This design was run with a modified .lib file in place of the original IHP SG13G2 PDK's. Gate delays, capacitances and power were changed (see the excerpt below), so these are not the results of the original IHP SG13G2. The PDK's .lef, .gds and wire RC files are unchanged.

File: config.mk
export PLATFORM = ihp-sg13g2
export DESIGN_NAME = alu_mul_sequencer
export DESIGN_NICKNAME = d
export VERILOG_FILES = /design/src/rtl/alu_mul_sequencer.sv
export SDC_FILE = /design/constraint.sdc
export NUM_CORES = 1
export LEC_CHECK = 0
export BUFFER_PORTS_ARGS = -buffer_cell sg13g2_buf_2
export CAP_MARGIN = 20
export CORE_MARGIN = 24
export CORE_UTILIZATION = 54
export CTS_BUF_LIST = sg13g2_buf_8 sg13g2_buf_16
export DETAILED_ROUTE_END_ITERATION = 12
export LIB_FILES = /design/modified/sg13g2_stdcell_typ_1p20V_25C.lib
export MAX_ROUTING_LAYER = Metal4
export PLACE_DENSITY = 0.78
export SETUP_SLACK_MARGIN = 0.2
export SLEW_MARGIN = 5
export SYNTH_ARGS = -nofsm -noshare
export SYNTH_HDL_FRONTEND = slang
export SYNTH_SLANG_ARGS = --single-unit
export TNS_END_PERCENT = 20
File: constraint.sdc
create_clock -name clk -period 3.05 [get_ports clk]
set_clock_uncertainty 0.1 [all_clocks]
set_input_delay 0.61 -clock clk [delete_from_list [all_inputs] [get_ports clk]]
set_output_delay 0.61 -clock clk [all_outputs]
set_load 0.01 [all_outputs]
File: src/rtl/alu_mul_sequencer.sv
// Shift-and-add multiplier that reuses the team ALU (fixed to add) to form the
// low W bits of a*b, terminating early once the remaining multiplier bits are zero.

module alu #(
    parameter int unsigned W = 32
) (
    input  logic [W-1:0] i_a,
    input  logic [W-1:0] i_b,
    input  logic [1:0]   i_op,
    output logic [W-1:0] o_out,
    output logic         o_co,
    output logic         o_v,
    output logic         o_n,
    output logic         o_z
);
    logic [W-1:0] w_b_eff;
    logic [W:0]   w_sum;
    logic         w_is_sub;
    logic         w_is_arith;

    assign w_is_sub   = (i_op == 2'b01);
    assign w_is_arith = ~i_op[1];
    assign w_b_eff    = w_is_sub ? ~i_b : i_b;
    assign w_sum      = {1'b0, i_a} + {1'b0, w_b_eff} + {{W{1'b0}}, w_is_sub};

    always_comb begin
        o_out = w_sum[W-1:0];
        unique case (i_op)
            2'b00, 2'b01: o_out = w_sum[W-1:0];
            2'b10:        o_out = i_a & i_b;
            2'b11:        o_out = i_a | i_b;
            default:      o_out = w_sum[W-1:0];
        endcase
    end

    assign o_co = w_is_arith & w_sum[W];
    assign o_v  = w_is_arith & (i_a[W-1] == w_b_eff[W-1]) & (w_sum[W-1] != i_a[W-1]);
    assign o_n  = o_out[W-1];
    assign o_z  = (o_out == '0);
endmodule

module alu_mul_sequencer #(
    parameter int unsigned W = 32
) (
    input  logic         clk,
    input  logic         reset,
    input  logic         start,
    input  logic [W-1:0] a,
    input  logic [W-1:0] b,
    output logic         busy,
    output logic         done,
    output logic [W-1:0] product,
    output logic         N,
    output logic         Z
);
    localparam int unsigned CW = (W > 1) ? $clog2(W) : 1;

    typedef enum logic [1:0] {StIdle, StRun, StDone} state_e;

    state_e        r_state;
    logic [W-1:0]  r_acc;
    logic [W-1:0]  r_mcand;
    logic [W-1:0]  r_mplier;
    logic [CW-1:0] r_count;

    logic [W-1:0]  w_alu_out;
    logic [W-1:0]  w_acc_next;
    logic [W-1:0]  w_mplier_shr;
    logic          w_last;
    logic          w_alu_co;
    logic          w_alu_v;
    logic          w_alu_n;
    logic          w_alu_z;
    logic          w_unused_flags;

    alu #(
        .W (W)
    ) u_alu (
        .i_a   (r_acc),
        .i_b   (r_mcand),
        .i_op  (2'b00),
        .o_out (w_alu_out),
        .o_co  (w_alu_co),
        .o_v   (w_alu_v),
        .o_n   (w_alu_n),
        .o_z   (w_alu_z)
    );

    // Truncated product needs no carry/overflow/flag information from the ALU.
    assign w_unused_flags = w_alu_co ^ w_alu_v ^ w_alu_n ^ w_alu_z;

    assign w_acc_next   = r_mplier[0] ? w_alu_out : r_acc;
    assign w_mplier_shr = r_mplier >> 1;
    assign w_last       = (w_mplier_shr == '0) || (r_count == CW'(W - 1));

    always_ff @(posedge clk or posedge reset) begin
        if (reset) begin
            r_state  <= StIdle;
            r_acc    <= '0;
            r_mcand  <= '0;
            r_mplier <= '0;
            r_count  <= '0;
            busy     <= 1'b0;
            done     <= 1'b0;
            product  <= '0;
            N        <= 1'b0;
            Z        <= 1'b0;
        end else begin
            unique case (r_state)
                StIdle: begin
                    if (start) begin
                        r_acc    <= '0;
                        r_mcand  <= a;
                        r_mplier <= b;
                        r_count  <= '0;
                        busy     <= 1'b1;
                        r_state  <= StRun;
                    end
                end
                StRun: begin
                    r_acc    <= w_acc_next;
                    r_mcand  <= r_mcand << 1;
                    r_mplier <= w_mplier_shr;
                    r_count  <= r_count + 1'b1;
                    if (w_last) begin
                        r_state <= StDone;
                        done    <= 1'b1;
                        product <= w_acc_next;
                        N       <= w_acc_next[W-1];
                        Z       <= (w_acc_next == '0);
                    end
                end
                StDone: begin
                    done    <= 1'b0;
                    busy    <= 1'b0;
                    r_state <= StIdle;
                end
                default: r_state <= StIdle;
            endcase
        end
    end
endmodule

File: ihp-sg13g2_excerpts/config.mk
# Excerpt of ihp-sg13g2/config.mk
# The design's config.mk overrides what is set with ?=.
export DONT_USE_CELLS += \
sg13g2_lgcp_1 \
sg13g2_sighold \
sg13g2_slgcp_1 \
sg13g2_dfrbp_2
export CORE_MARGIN ?= 17.5
export PLACE_DENSITY ?= 0.65
export MIN_ROUTING_LAYER    ?= Metal2
export MAX_ROUTING_LAYER    ?= Metal5
File: ihp-sg13g2_excerpts/tech.lef
# Excerpt of ihp-sg13g2/lef/sg13g2_tech.lef
LAYER Metal2
  TYPE ROUTING ;
  DIRECTION VERTICAL ;
  PITCH 0.48 ;
  WIDTH 0.20 ;
END Metal2
LAYER Metal3
  TYPE ROUTING ;
  DIRECTION HORIZONTAL ;
  PITCH 0.42 ;
  WIDTH 0.20 ;
END Metal3
LAYER Metal4
  TYPE ROUTING ;
  DIRECTION VERTICAL ;
  PITCH 0.48 ;
  WIDTH 0.20 ;
END Metal4
LAYER Metal5
  TYPE ROUTING ;
  DIRECTION HORIZONTAL ;
  PITCH 0.42 ;
  WIDTH 0.20 ;
END Metal5
# Excerpt of ihp-sg13g2/lef/sg13g2_stdcell.lef
SITE CoreSite
  CLASS CORE ;
  SIZE 0.48 BY 3.78 ;
END CoreSite
File: ihp-sg13g2_excerpts/setRC.tcl
# Excerpt of ihp-sg13g2/setRC.tcl
# Resistance in kohm and capacitance in pF, per um of wire. Final timing uses extracted values instead.
set_layer_rc -layer Metal2 -resistance 2.53519E-03 -capacitance 1.69121E-04
set_layer_rc -layer Metal3 -resistance 1.54329E-03 -capacitance 1.82832E-04
set_layer_rc -layer Metal4 -resistance 6.31424E-04 -capacitance 1.66454E-04
set_layer_rc -layer Metal5 -resistance 6.84051E-04 -capacitance 8.57431E-05
set_wire_rc -signal -resistance 2.07259E-03 -capacitance 1.73072E-04
set_wire_rc -clock -resistance 2.48603E-03 -capacitance 1.44812E-04
File: ihp-sg13g2_excerpts/modified/cells.lib
/* modified .lib (not the original values) */
/* Excerpt of the modified library that the flow read. Cells: for some kinds of gate, the type with
   the most instances after synthesis (run 1). It also covers part of the worst setup path after
   layout (run 1). Delay tables are given for some arcs of that path, cut to the rows and columns
   near its slews and loads. Of an arc's conditions, only those that set its delay on the path are
   kept. The other tables are samples, cut to their first index points. Everything else is left out.
   */
/* /design/modified/sg13g2_stdcell_typ_1p20V_25C.lib (modified) */
library (sg13g2_stdcell_typ_1p20V_25C) {
  delay_model : table_lookup;
  capacitive_load_unit (1,pf);
  leakage_power_unit : "1pW";
  time_unit : "1ns";
  voltage_unit : "1V";
  nom_voltage : 1.2;
  power_lut_template (POWER_7x7ds1) {
    variable_1 : input_transition_time;
    variable_2 : total_output_net_capacitance;
  }
  lu_table_template (TIMING_DELAY_7x7ds1) {
    variable_1 : input_net_transition;
    variable_2 : total_output_net_capacitance;
  }
  power_lut_template (passive_POWER_7x1ds1) {
    variable_1 : input_transition_time;
  }
  cell (sg13g2_a21oi_1) {
    area : 9.072;
    cell_leakage_power : 99.595;
    pin (Y) {
      direction : "output";
      function : "!((A1*A2)+B1)";
      max_capacitance : 0.3;
    }
    pin (A1) {
      direction : "input";
      capacitance : 0.00301392;
    }
    pin (A2) {
      direction : "input";
      capacitance : 0.00304949;
    }
    pin (B1) {
      direction : "input";
      capacitance : 0.00287829;
    }
  }
  cell (sg13g2_a221oi_1) {
    area : 14.5152;
    pin (Y) {
      direction : "output";
      function : "!((A1*A2)+(B1*B2)+C1)";
      max_capacitance : 0.3;
      timing () {
        related_pin : "B2";
        timing_sense : negative_unate;
        timing_type : combinational;
        when : "(A1 * !A2 * B1 * !C1)";
        cell_rise (TIMING_DELAY_7x7ds1) {
          index_1 ("0.0186, 0.0966, 0.174");
          index_2 ("0.001, 0.0234, 0.039");
          values ( \
            "0.0847954, 0.242451, 0.350881", \
            "0.107651, 0.266696, 0.375389", \
            "0.124416, 0.287829, 0.396654" \
          );
        }
      }
    }
    pin (A1) {
      direction : "input";
      capacitance : 0.00296655;
    }
    pin (A2) {
      direction : "input";
      capacitance : 0.00300247;
    }
    pin (B1) {
      direction : "input";
      capacitance : 0.00292453;
    }
    pin (B2) {
      direction : "input";
      capacitance : 0.00302059;
    }
    pin (C1) {
      direction : "input";
      capacitance : 0.0028559;
    }
  }
  cell (sg13g2_and2_1) {
    area : 9.072;
    cell_leakage_power : 105.96;
    pin (X) {
      direction : "output";
      function : "(A*B)";
      max_capacitance : 0.3;
      timing () {
        related_pin : "A";
        timing_sense : positive_unate;
        timing_type : combinational;
        cell_rise (TIMING_DELAY_7x7ds1) {
          index_1 ("0.0186, 0.0966, 0.174");
          index_2 ("0.001, 0.0234");
          values ( \
            "0.079557, 0.162098", \
            "0.118185, 0.201894", \
            "0.143533, 0.228234" \
          );
        }
      }
    }
    pin (A) {
      direction : "input";
      capacitance : 0.00264426;
    }
    pin (B) {
      direction : "input";
      capacitance : 0.00263756;
    }
  }
  cell (sg13g2_buf_1) {
    area : 7.2576;
    cell_leakage_power : 79.4282;
    pin (X) {
      direction : "output";
      function : "A";
      max_capacitance : 0.3;
      timing () {
        related_pin : "A";
        timing_sense : positive_unate;
        timing_type : combinational;
        cell_fall (TIMING_DELAY_7x7ds1) {
          index_1 ("0.0966, 0.174");
          index_2 ("0.001, 0.0234");
          values ( \
            "0.110271, 0.183355", \
            "0.135993, 0.210869" \
          );
        }
      }
    }
    pin (A) {
      direction : "input";
      capacitance : 0.00210495;
    }
  }
  cell (sg13g2_dfrbpq_1) {
    area : 48.9888;
    cell_leakage_power : 336.941;
    pin (Q) {
      direction : "output";
      function : "IQ";
      max_capacitance : 0.3;
      timing () {
        related_pin : "CLK";
        timing_sense : non_unate;
        timing_type : rising_edge;
        cell_fall (TIMING_DELAY_7x7ds1) {
          index_1 ("0.0186, 0.0966");
          index_2 ("0.001, 0.0234, 0.039");
          values ( \
            "0.123428, 0.167294, 0.194985", \
            "0.153515, 0.197482, 0.225282" \
          );
        }
      }
    }
    pin (CLK) {
      direction : "input";
      capacitance : 0.00285277;
      internal_power () {
        rise_power (passive_POWER_7x1ds1) {
          index_1 ("0.0186, 0.0966");
          values ( \
            "0.00740136, 0.00714254" \
          );
        }
      }
    }
    pin (D) {
      direction : "input";
      capacitance : 0.00146221;
    }
    pin (RESET_B) {
      direction : "input";
      capacitance : 0.00523926;
    }
    ff (IQ,IQN) {
      clear : "RESET_B'";
      clocked_on : "CLK";
      next_state : "D";
    }
  }
  cell (sg13g2_inv_1) {
    area : 5.4432;
    cell_leakage_power : 53.5527;
    pin (Y) {
      direction : "output";
      function : "!(A)";
      max_capacitance : 0.3;
      timing () {
        related_pin : "A";
        timing_sense : negative_unate;
        timing_type : combinational;
        cell_rise (TIMING_DELAY_7x7ds1) {
          index_1 ("0.0186, 0.0966, 0.174");
          index_2 ("0.001, 0.0234, 0.039");
          values ( \
            "0.0178913, 0.0738603, 0.111479", \
            "0.0346551, 0.11082, 0.149938", \
            "0.0430296, 0.140096, 0.183776" \
          );
        }
      }
    }
    pin (A) {
      direction : "input";
      capacitance : 0.00272408;
    }
  }
  cell (sg13g2_mux2_1) {
    area : 18.144;
    cell_leakage_power : 204.461;
    pin (X) {
      direction : "output";
      function : "(!S*A0)+(S*A1)";
      max_capacitance : 0.3;
      timing () {
        related_pin : "A0";
        timing_sense : positive_unate;
        timing_type : combinational;
        cell_rise (TIMING_DELAY_7x7ds1) {
          index_1 ("0.0186, 0.0966");
          index_2 ("0.001, 0.0234");
          values ( \
            "0.0785401, 0.148746", \
            "0.113845, 0.184382" \
          );
        }
      }
    }
    pin (A0) {
      direction : "input";
      capacitance : 0.00205761;
    }
    pin (A1) {
      direction : "input";
      capacitance : 0.00213461;
    }
    pin (S) {
      direction : "input";
      capacitance : 0.00373723;
    }
  }
  cell (sg13g2_nand2_1) {
    area : 7.2576;
    cell_leakage_power : 91.8075;
    pin (Y) {
      direction : "output";
      function : "!(A*B)";
      max_capacitance : 0.3;
      internal_power () {
        related_pin : "B";
        rise_power (POWER_7x7ds1) {
          index_1 ("0.0186, 0.0966");
          index_2 ("0.001, 0.0234, 0.039");
          values ( \
            "0.00157288, 0.00169185, 0.00167195", \
            "0.00144987, 0.00158208, 0.00158627" \
          );
        }
      }
    }
    pin (A) {
      direction : "input";
      capacitance : 0.00300137;
    }
    pin (B) {
      direction : "input";
      capacitance : 0.00309724;
    }
  }
  cell (sg13g2_nand3b_1) {
    area : 12.7008;
    pin (Y) {
      direction : "output";
      function : "!(!A_N*B*C)";
      max_capacitance : 0.3;
      timing () {
        related_pin : "A_N";
        timing_sense : positive_unate;
        timing_type : combinational;
        cell_fall (TIMING_DELAY_7x7ds1) {
          index_1 ("0.0186, 0.0966, 0.174");
          index_2 ("0.001, 0.0234");
          values ( \
            "0.0593955, 0.166964", \
            "0.084013, 0.191597", \
            "0.099163, 0.206805" \
          );
        }
      }
    }
    pin (A_N) {
      direction : "input";
      capacitance : 0.00231146;
    }
    pin (B) {
      direction : "input";
      capacitance : 0.00309201;
    }
    pin (C) {
      direction : "input";
      capacitance : 0.00310943;
    }
  }
  cell (sg13g2_nor2_1) {
    area : 7.2576;
    cell_leakage_power : 89.5574;
    pin (Y) {
      direction : "output";
      function : "!(A+B)";
      max_capacitance : 0.3;
      timing () {
        related_pin : "A";
        timing_sense : negative_unate;
        timing_type : combinational;
        cell_rise (TIMING_DELAY_7x7ds1) {
          index_1 ("0.0186, 0.0966");
          index_2 ("0.001, 0.0234");
          values ( \
            "0.0553712, 0.22825", \
            "0.086606, 0.269333" \
          );
        }
      }
    }
    pin (A) {
      direction : "input";
      capacitance : 0.00301027;
    }
    pin (B) {
      direction : "input";
      capacitance : 0.00288987;
    }
  }
  cell (sg13g2_o21ai_1) {
    area : 9.072;
    cell_leakage_power : 145.636;
    pin (Y) {
      direction : "output";
      function : "!((A1+A2)*B1)";
      max_capacitance : 0.3;
      timing () {
        related_pin : "A2";
        timing_sense : negative_unate;
        timing_type : combinational;
        cell_fall (TIMING_DELAY_7x7ds1) {
          index_1 ("0.0186, 0.0966, 0.174");
          index_2 ("0.001, 0.0234");
          values ( \
            "0.0361766, 0.122979", \
            "0.0575604, 0.155242", \
            "0.0692496, 0.18184" \
          );
        }
      }
      internal_power () {
        related_pin : "B1";
        rise_power (POWER_7x7ds1) {
          index_1 ("0.0186, 0.0966");
          index_2 ("0.001, 0.0234");
          values ( \
            "0.00127734, 0.0016647", \
            "0.00116167, 0.00148667" \
          );
        }
      }
    }
    pin (A1) {
      direction : "input";
      capacitance : 0.00269724;
    }
    pin (A2) {
      direction : "input";
      capacitance : 0.00267248;
    }
    pin (B1) {
      direction : "input";
      capacitance : 0.0025677;
    }
  }
  cell (sg13g2_or2_1) {
    area : 9.072;
    cell_leakage_power : 95.3628;
    pin (X) {
      direction : "output";
      function : "(A+B)";
      max_capacitance : 0.3;
    }
    pin (A) {
      direction : "input";
      capacitance : 0.00224656;
    }
    pin (B) {
      direction : "input";
      capacitance : 0.00209038;
    }
  }
  cell (sg13g2_or4_1) {
    area : 14.5152;
    pin (X) {
      direction : "output";
      function : "(A+B+C+D)";
      max_capacitance : 0.3;
      timing () {
        related_pin : "C";
        timing_sense : positive_unate;
        timing_type : combinational;
        cell_fall (TIMING_DELAY_7x7ds1) {
          index_1 ("0.0186, 0.0966");
          index_2 ("0.001, 0.0234, 0.039");
          values ( \
            "0.157926, 0.240233, 0.279938", \
            "0.182272, 0.265186, 0.30473" \
          );
        }
      }
    }
    pin (A) {
      direction : "input";
      capacitance : 0.00235494;
    }
    pin (B) {
      direction : "input";
      capacitance : 0.00227241;
    }
    pin (C) {
      direction : "input";
      capacitance : 0.00224259;
    }
    pin (D) {
      direction : "input";
      capacitance : 0.00216788;
    }
  }
  cell (sg13g2_xnor2_1) {
    area : 14.5152;
    cell_leakage_power : 140.232;
    pin (Y) {
      direction : "output";
      function : "!(A^B)";
      max_capacitance : 0.3;
      timing () {
        related_pin : "B";
        timing_sense : non_unate;
        timing_type : combinational;
        cell_rise (TIMING_DELAY_7x7ds1) {
          index_1 ("0.0186, 0.0966");
          index_2 ("0.001, 0.0234, 0.039, 0.0648");
          values ( \
            "0.0513826, 0.196429, 0.294554, 0.456554", \
            "0.0822286, 0.235683, 0.334124, 0.496253" \
          );
        }
      }
    }
    pin (A) {
      direction : "input";
      capacitance : 0.00500339;
    }
    pin (B) {
      direction : "input";
      capacitance : 0.0045286;
    }
  }
}
Results with the modified .lib:
* The excerpt's cells in the synthesized netlist (run 1)
Instances and area:
- nand2_1 | count 165, area 1197.5 sq um
- o21ai_1 | count 150, area 1360.8 sq um
- dfrbpq_1 | count 138, area 6760.5 sq um
- nor2_1 | count 85, area 616.9 sq um
- buf_1 | count 83, area 602.4 sq um
- a21oi_1 | count 78, area 707.6 sq um
- inv_1 | count 51, area 277.6 sq um
- and2_1 | count 44, area 399.2 sq um
- xnor2_1 | count 27, area 391.9 sq um
- mux2_1 | count 21, area 381.0 sq um
- a221oi_1 | count 17, area 246.8 sq um
- or2_1 | count 12, area 108.9 sq um
- nand3b_1 | count 11, area 139.7 sq um
- or4_1 | count 9, area 130.6 sq um
- other types (23) | count 302, area 3366.1 sq um
- total | count 1193, area 16687.4 sq um

* Slew, load and delay along the final worst setup path (run 1)
Extracted parasitics: loads include the wires, and delays are computed at the effective capacitance, not at the whole load.
Launch: kind register to register, launch clock arrival 0.4837 ns
Arcs:
- dfrbpq_1 | arc CLK to Q, transitions rise to fall, input wire delay 0.0000 ns, slew at the input 0.0348 ns, fanout 6, output load 0.0290 pF, arc delay 0.1833 ns
- nor2_1 | arc A to Y, transitions fall to rise, input wire delay 0.0004 ns, slew at the input 0.0756 ns, fanout 2, output load 0.0090 pF, arc delay 0.1422 ns
- o21ai_1 | arc A2 to Y, transitions rise to fall, input wire delay 0.0001 ns, slew at the input 0.1226 ns, fanout 3, output load 0.0141 pF, arc delay 0.1216 ns
- a221oi_1 | arc B2 to Y, transitions fall to rise, input wire delay 0.0002 ns, slew at the input 0.0937 ns, fanout 2, output load 0.0087 pF, arc delay 0.1617 ns
- o21ai_1 | arc B1 to Y, transitions rise to fall, input wire delay 0.0001 ns, slew at the input 0.1374 ns, fanout 6, output load 0.0273 pF, arc delay 0.1835 ns
- buf_1 | arc A to X, transitions fall to fall, input wire delay 0.0005 ns, slew at the input 0.1614 ns, fanout 2, output load 0.0077 pF, arc delay 0.1540 ns
- a221oi_1 | arc B1 to Y, transitions fall to rise, input wire delay 0.0001 ns, slew at the input 0.0476 ns, fanout 5, output load 0.0309 pF, arc delay 0.2945 ns
- a21oi_1 | arc A2 to Y, transitions rise to fall, input wire delay 0.0008 ns, slew at the input 0.3440 ns, fanout 1, output load 0.0034 pF, arc delay 0.1065 ns
- nand3b_1 | arc A_N to Y, transitions fall to fall, input wire delay 0.0000 ns, slew at the input 0.0629 ns, fanout 1, output load 0.0057 pF, arc delay 0.0959 ns
- xnor2_1 | arc B to Y, transitions fall to rise, input wire delay 0.0000 ns, slew at the input 0.0746 ns, fanout 3, output load 0.0270 pF, arc delay 0.2473 ns
- nand4_1 | arc B to Y, transitions rise to fall, input wire delay 0.0004 ns, slew at the input 0.2665 ns, fanout 1, output load 0.0041 pF, arc delay 0.1257 ns
- or4_1 | arc C to X, transitions fall to fall, input wire delay 0.0000 ns, slew at the input 0.0879 ns, fanout 1, output load 0.0107 pF, arc delay 0.2153 ns
- nor4_1 | arc B to Y, transitions fall to rise, input wire delay 0.0002 ns, slew at the input 0.0621 ns, fanout 1, output load 0.0083 pF, arc delay 0.2800 ns
- nand4_1 | arc D to Y, transitions rise to fall, input wire delay 0.0001 ns, slew at the input 0.2579 ns, fanout 1, output load 0.0032 pF, arc delay 0.1242 ns
- o21ai_1 | arc B1 to Y, transitions fall to rise, input wire delay 0.0000 ns, slew at the input 0.0794 ns, fanout 1, output load 0.0018 pF, arc delay 0.0443 ns
At the end point: data arrival time 2.9665 ns, data required time 3.3283 ns, path slack 0.3618 ns

Results with the modified .lib:
==> impl_metrics.toml, run 1 <==
[route]
wire_per_inst_microns = 26.43
vias_per_cell = 6.571
drtIter0Drc = 522
dr.pass1.iters = 4
wl_metal2_microns = 18030
antenna_left = 0
wl_metal3_microns = 16200
vias = 8877
drc = 0
wirelength_microns = 35710
wl_metal4_microns = 1480

[placed_design]
gp_congestion = 0.6586
place_ws_ns = 0.2513
dpl.hpwl_microns = 27590
dpl_cell_area_sq_mm = 0.01733
port_buffers = 102

[synth]
synthMostInstantiatedCell = "nand2_1"
synth_compound_area_share_pct = 18.49
syn_area_per_cell_sq_um = 13.99
synth_top_area_share_pct = 40.51
synth_area_leaders = "dfrbpq_1 (41%), o21ai_1 (8.2%), nand2_1 (7.2%), a21oi_1 (4.2%), nor2_1 (3.7%)"
synth_comb_area_leader = "simple AND/OR/NAND/NOR gates"
ys_warn_count = 1
synth_common_cells = "nand2_1 (165), o21ai_1 (150), dfrbpq_1 (138)"
synthMuxAreaShare_pct = 2.283
synth_top_cell_by_area = "dfrbpq_1"
synth_seq_area_share_pct = 40.51
synth_cell_types = 37
ys.flop_type = "dfrbpq_1"
synth-simple-area-share_pct = 26.58
syn_area_sq_mm = 0.01669
postSynthCellCount = 1193
yosys.area_share.xor_xnor_pct = 3.653
synth_nets = 1260
synth.ff_latch_count = 138

[worst_setup_path]
crit_path_top_delay_cell = "a221oi_1"
arrival_ns = 2.97
crit_fanout = 6
cp_slowest_stage_delay_ns = 0.29
criticalPathCategory = "register to register"
cp_cell_sequence = "nor2_1, o21ai_1, a221oi_1, o21ai_1, buf_1, a221oi_1, a21oi_1, nand3b_1, xnor2_1, nand4_1, or4_1, nor4_1, nand4_1, o21ai_1"
end_kind = "register"
crit_required_ns = 3.33
cp-start-kind = "register"
crit_path_frequent_cell = "o21ai_1"

[clock_network]
cts_tree = "done"
cts_max_path_buffers = 3
cts_hold_buf = 0
cts.sink_count = 138
cts-root-buf = "buf_8"
h-tree-depth = 5
path_clk_slew_ns = 0.03
cts_made_buffers = 49
clk_latency_ns = 0.49

[pwr]
power.total_mw = 7.402
power_leakage_nw = 665.4
ir_drop_mv = 6.365
powerDensity_mw_per_mm2 = 389.6

[timing]
hold_viol_final = 0
min_period_ns = 2.688
worst_slew_pin_slew_ns = 0.4464
slew_headroom_pct = 82.20
fin_crit_sh_pct = 88.14
finalMaxSlewViolations = 0
drv_fanout = 1
fin_ws_ns = 0.3617
grt_setup_unrepaired = "no"
fmax_mhz = 372.0
finalSetupTns_ns = 0
final-setup-viol-count = 0

[layout]
fill_cells = 1523
fin_util_pct = 63.59
regArea_sq_mm = 0.006760
syn_to_final_growth_pct = 13.86
multiInputGateArea_sq_mm = 0.008539
fin_area_sq_mm = 0.01900
drive_gt1_share_pct = 12.73
final_nets = 1410
diodes = 0

[global_route]
grt_first_pass_wirelength_microns = 55970
antenna_found_initial = 0
grt_pass1_vias = 8806
gr-total-overflow = 0
grt_start_max_net_pins = 17
track_usage_pct = 12.75

[floorplan]
pin_count = 103
start_util_pct = 55.85
die_area_sq_mm = 0.05009
fp.coreArea_sq_mm = 0.02988
tap_cells = 0
dieHeight_microns = 223.8
die_w_microns = 223.8
rows = 45

[outcome]
violations = "max-fanout violations"
outcome = "complete, but fails checks"

[worst_hold_path]
hold_class = "register to register"

[run]
drv_cap = 0
routing by layer:
layer / GRT usage, % / share of wire [%] / up-vias
Metal1: - / - / 4522
Metal2: 22.33 / 50 / 4097
Metal3: 14.89 / 45 / 258
Metal4: 0.4396 / 4.1 / 0
Metal5: - / 0 / -
layout by cell type, fill, tap and decap left out, types with 25 or more instances in the layout:
cell type,count
dfrbpq_1,138
a21o_1,27
nor3_1,25
buf_1,118
buf_2,107
nand3_1,35
nand2_1,165
xnor2_1,27
nor2_1,84
buf_8,34
o21ai_1,150
a21oi_1,78
inv_1,60
and2_1,44
a22oi_1,38
nand4_1,33
per-stage QoR:
step	hold slack, ns	instances
finish	0.1228	1351
floorplan	0.1148	1193
CTS	0.1261	1342
detailed placement	0.1184	1283
global route	0.1310	1351
global placement	0.1155	1283
logic make-up (layout without fill, tap and decap cells):
family,Yosys count,in the layout
compound gates,311,311
xor+xnor,42,42
buf+inv,179,337
flops,138,138
mux,21,21
simple gates,502,502
timing repair:
item	CTS	global route
endpoints found under the setup margin	1	4
pin swaps	0	4
gates resized for setup	1	4
setup buffers	0	9
worst paths after layout:
check,start,slack (ns),endpoint,cells after the start
max,r_mcand[5]$_DFFE_PP0P_,0.36,Z$_DFFE_PP0P_,14
min in group asynchronous,reset,0.28,r_mplier[12]$_DFFE_PP0P_,2
max reg2reg,r_mcand[5]$_DFFE_PP0P_,0.36,Z$_DFFE_PP0P_,14
min reg2reg,product[14]$_DFFE_PP0P_,0.12,product[14]$_DFFE_PP0P_,2
max in group asynchronous,reset,1.76,r_mcand[11]$_DFFE_PP0P_,5
min,product[14]$_DFFE_PP0P_,0.12,product[14]$_DFFE_PP0P_,2
sequential cells by signal, summed over array words and instances (netlist names):
signal and count:
Z 1, busy 1, product 32, r_state 2, r_acc 32, r_mcand 32
done 1, r_mplier 32, r_count 5
report_power, final:
part / switching, mW / internal [mW]
clock: 0.651 / 0.832
sequential: 0.516 / 2.33
combinational: 2.06 / 1.01
cell type report:
cell class | count | share of cell area (%)
Clock buffer | 49 | 7.916
Clock inverter | 10 | 0.2865
Inverter | 51 | 1.470
Multi-Input combinational cell | 876 | 44.93
Sequential cell | 138 | 35.58
Timing Repair Buffer | 227 | 9.816
critical path, delay by kind of cell, from the launching register on:
kind | cells | cell delay (ns)
AO/OA/AOI/OAI | 6 | 0.90
flip-flops | 1 | 0.18
XOR/XNOR | 1 | 0.25
AND/OR/NAND/NOR | 6 | 0.99
buffers and inverters | 1 | 0.15
Note: power is estimated with default switching activity, not from simulation.
==> inputs of run 2 (changes only) <==
CELL_PAD_IN_SITES_DETAIL_PLACEMENT = 1   (was unset)
CELL_PAD_IN_SITES_GLOBAL_PLACEMENT = 2   (was unset)
CORE_UTILIZATION = 35   (was 54)
PLACE_DENSITY = 0.79   (was 0.78)
Results with the modified .lib:
==> run 2 against run 1 <==
  * The run still ends with max-fanout violations unresolved
  * Critical path depth did not move
  * Non-clock buffer count rose by 16
  * Die area rose by 42%
  * Global-route usage fell by 2.0 points
  * Register-to-register slack improved by 0.02 ns
==> impl_metrics.toml, run 2 (synthesized netlist as in run 1, its figures left out) <==
[floorplan]
start_util_pct = 35.54
rows = 57
dieHeight_microns = 266.4
tap_cells = 0
pin_count = 103
fp.coreArea_sq_mm = 0.04695
die_w_microns = 266.4
die_area_sq_mm = 0.07095

[global_route]
gr-total-overflow = 0
grt_start_max_net_pins = 17
grt_first_pass_wirelength_microns = 64520
track_usage_pct = 10.77
grt_pass1_vias = 9309
antenna_found_initial = 0

[worst_setup_path]
cp_num_buf_inv = 1
startpoint = "r_acc[2]$_DFFE_PP0P_"
criticalPathCategory = "register to register"
crit_required_ns = 3.33
critical_path.top_delay_family = "simple AND/OR/NAND/NOR gates"
cp_slowest_stage_delay_ns = 0.29
r2r_start = "r_acc[2]$_DFFE_PP0P_"
r2r_slack_ns = 0.38
cp-start-kind = "register"
reg2regPathDepth = 14
crit_fanout = 6
crit_end = "Z$_DFFE_PP0P_"
timing.rr.end = "Z$_DFFE_PP0P_"
cp_num_cells = 14
end_kind = "register"
cp_cell_sequence = "nor2_1, nor2_1, a21o_1, nand4_1, buf_4, nand3_1, a221oi_1, o21ai_1, and4_1, nor4_1, xor2_1, and4_1, nand4_1, o21ai_1"
arrival_ns = 2.95
crit_path_top_delay_cell = "a221oi_1"

[placed_design]
gp_congestion = 0.6322
place_ws_ns = 0.2555
placedCellCount = 1288
dpl_cell_area_sq_mm = 0.01739
dpl.hpwl_microns = 32420
port_buffers = 102

[timing]
fin_ws_ns = 0.3820
finalMaxSlewViolations = 0
finalSetupTns_ns = 0
grt_setup_unrepaired = "no"
fin_crit_sh_pct = 87.47
min_period_ns = 2.668
hold_viol_final = 0
fmax_mhz = 374.8
final-setup-viol-count = 0
slew_headroom_pct = 85.51
whs_ns = 0.1248
drv_fanout = 1
worst_slew_pin_slew_ns = 0.3634

[pwr]
pwr-share-comb_pct = 42.6
p_sw_mw = 3.405
power_frac_seq_pct = 37.5
switching_share_pct = 44.79
p_clk_share_pct = 19.9
internal_power_mw = 4.197
power.total_mw = 7.603
ir_drop_mv = 7.021
power_leakage_nw = 1429
powerDensity_mw_per_mm2 = 397.0

[layout]
final_cell_mix = "nand2_1 (165), o21ai_1 (150), dfrbpq_1 (138)"
fill_cells = 3407
fin_area_sq_mm = 0.01915
drive_gt1_share_pct = 13.09
syn_to_final_growth_pct = 14.75
finalNonFillerCells = 1367
final_nets = 1426
layout_commonest_cell = "nand2_1"
fin_util_pct = 40.79
diodes = 0

[outcome]
violations = "max-fanout violations"
outcome = "complete, but fails checks"

[clock_network]
cts_max_path_buffers = 3
h-tree-depth = 5
clk_latency_ns = 0.49
path_clk_slew_ns = 0.03
cts_tree = "done"
cts-root-buf = "buf_8"
cts_hold_buf = 0
cts.sink_count = 138
cts_made_buffers = 49

[route]
vias = 8807
dr.pass1.iters = 4
wire_per_inst_microns = 30.64
vias_per_cell = 6.443
drtIter0Drc = 365
wirelength_microns = 41880
drc = 0
antenna_left = 0

[run]
drv_cap = 0

[worst_hold_path]
hold_class = "register to register"
-- run 2: changes by cell type in the layout (fill, tap and decap cells not counted), sizes merged --
| cell | before | now |
|---|---|---|
| buf | 276 | 292 |
-- run 2: worst min-delay path, delay by kind of cell (launching register included) --
family | cells | cell delay [ns]
AO/OA/AOI/OAI | 1 | 0.03
flip-flops | 1 | 0.14
AND/OR/NAND/NOR | 1 | 0.03
-- run 2: final cells by class --
cell class,instances,area (sq um),share of cell area [%]
Clock buffer,49,1504,7.854
Multi-Input combinational cell,876,8564,44.72
Clock inverter,10,54.43,0.2842
Timing Repair Buffer,243,1989,10.38
Sequential cell,138,6760,35.30
Inverter,51,279.4,1.459
-- run 2: layer usage --
layer / track usage (%) / wire, microns / vias up
Metal5: - / 0 / -
Metal4: 0.03695 / 512 / 0
Metal3: 13.05 / 19370 / 95
Metal2: 18.62 / 22000 / 4157
Metal1: - / - / 4555
-- run 2: what timing repair did --
action	in CTS	in global routing
setup buffers	0	20
gates resized for setup	0	7
endpoints found under the setup margin	0	3
-- run 2: worst min-delay path by stage --
stage	from	to	slack (ns)	cells after the start
floorplan	r_mplier[23]$_DFFE_PP0P_	r_mplier[23]$_DFFE_PP0P_	0.11	2
global placement	product[14]$_DFFE_PP0P_	product[14]$_DFFE_PP0P_	0.12	2
detailed placement	product[15]$_DFFE_PP0P_	product[15]$_DFFE_PP0P_	0.12	2
CTS	product[15]$_DFFE_PP0P_	product[15]$_DFFE_PP0P_	0.13	2
global route	product[15]$_DFFE_PP0P_	product[15]$_DFFE_PP0P_	0.14	2
finish	product[15]$_DFFE_PP0P_	product[15]$_DFFE_PP0P_	0.12	2
-- run 2: power by group through the flow --
stage                     Sequential (mW)  Combinational, mW  Clock, mW
after detailed placement             2.87               3.13          0
after CTS                            2.86               3.17       1.54
after global placement               2.86               3.08          0
after global routing                 2.94               3.68       1.63
final                                2.85               3.24       1.51
after floorplan                      2.53               2.53          0
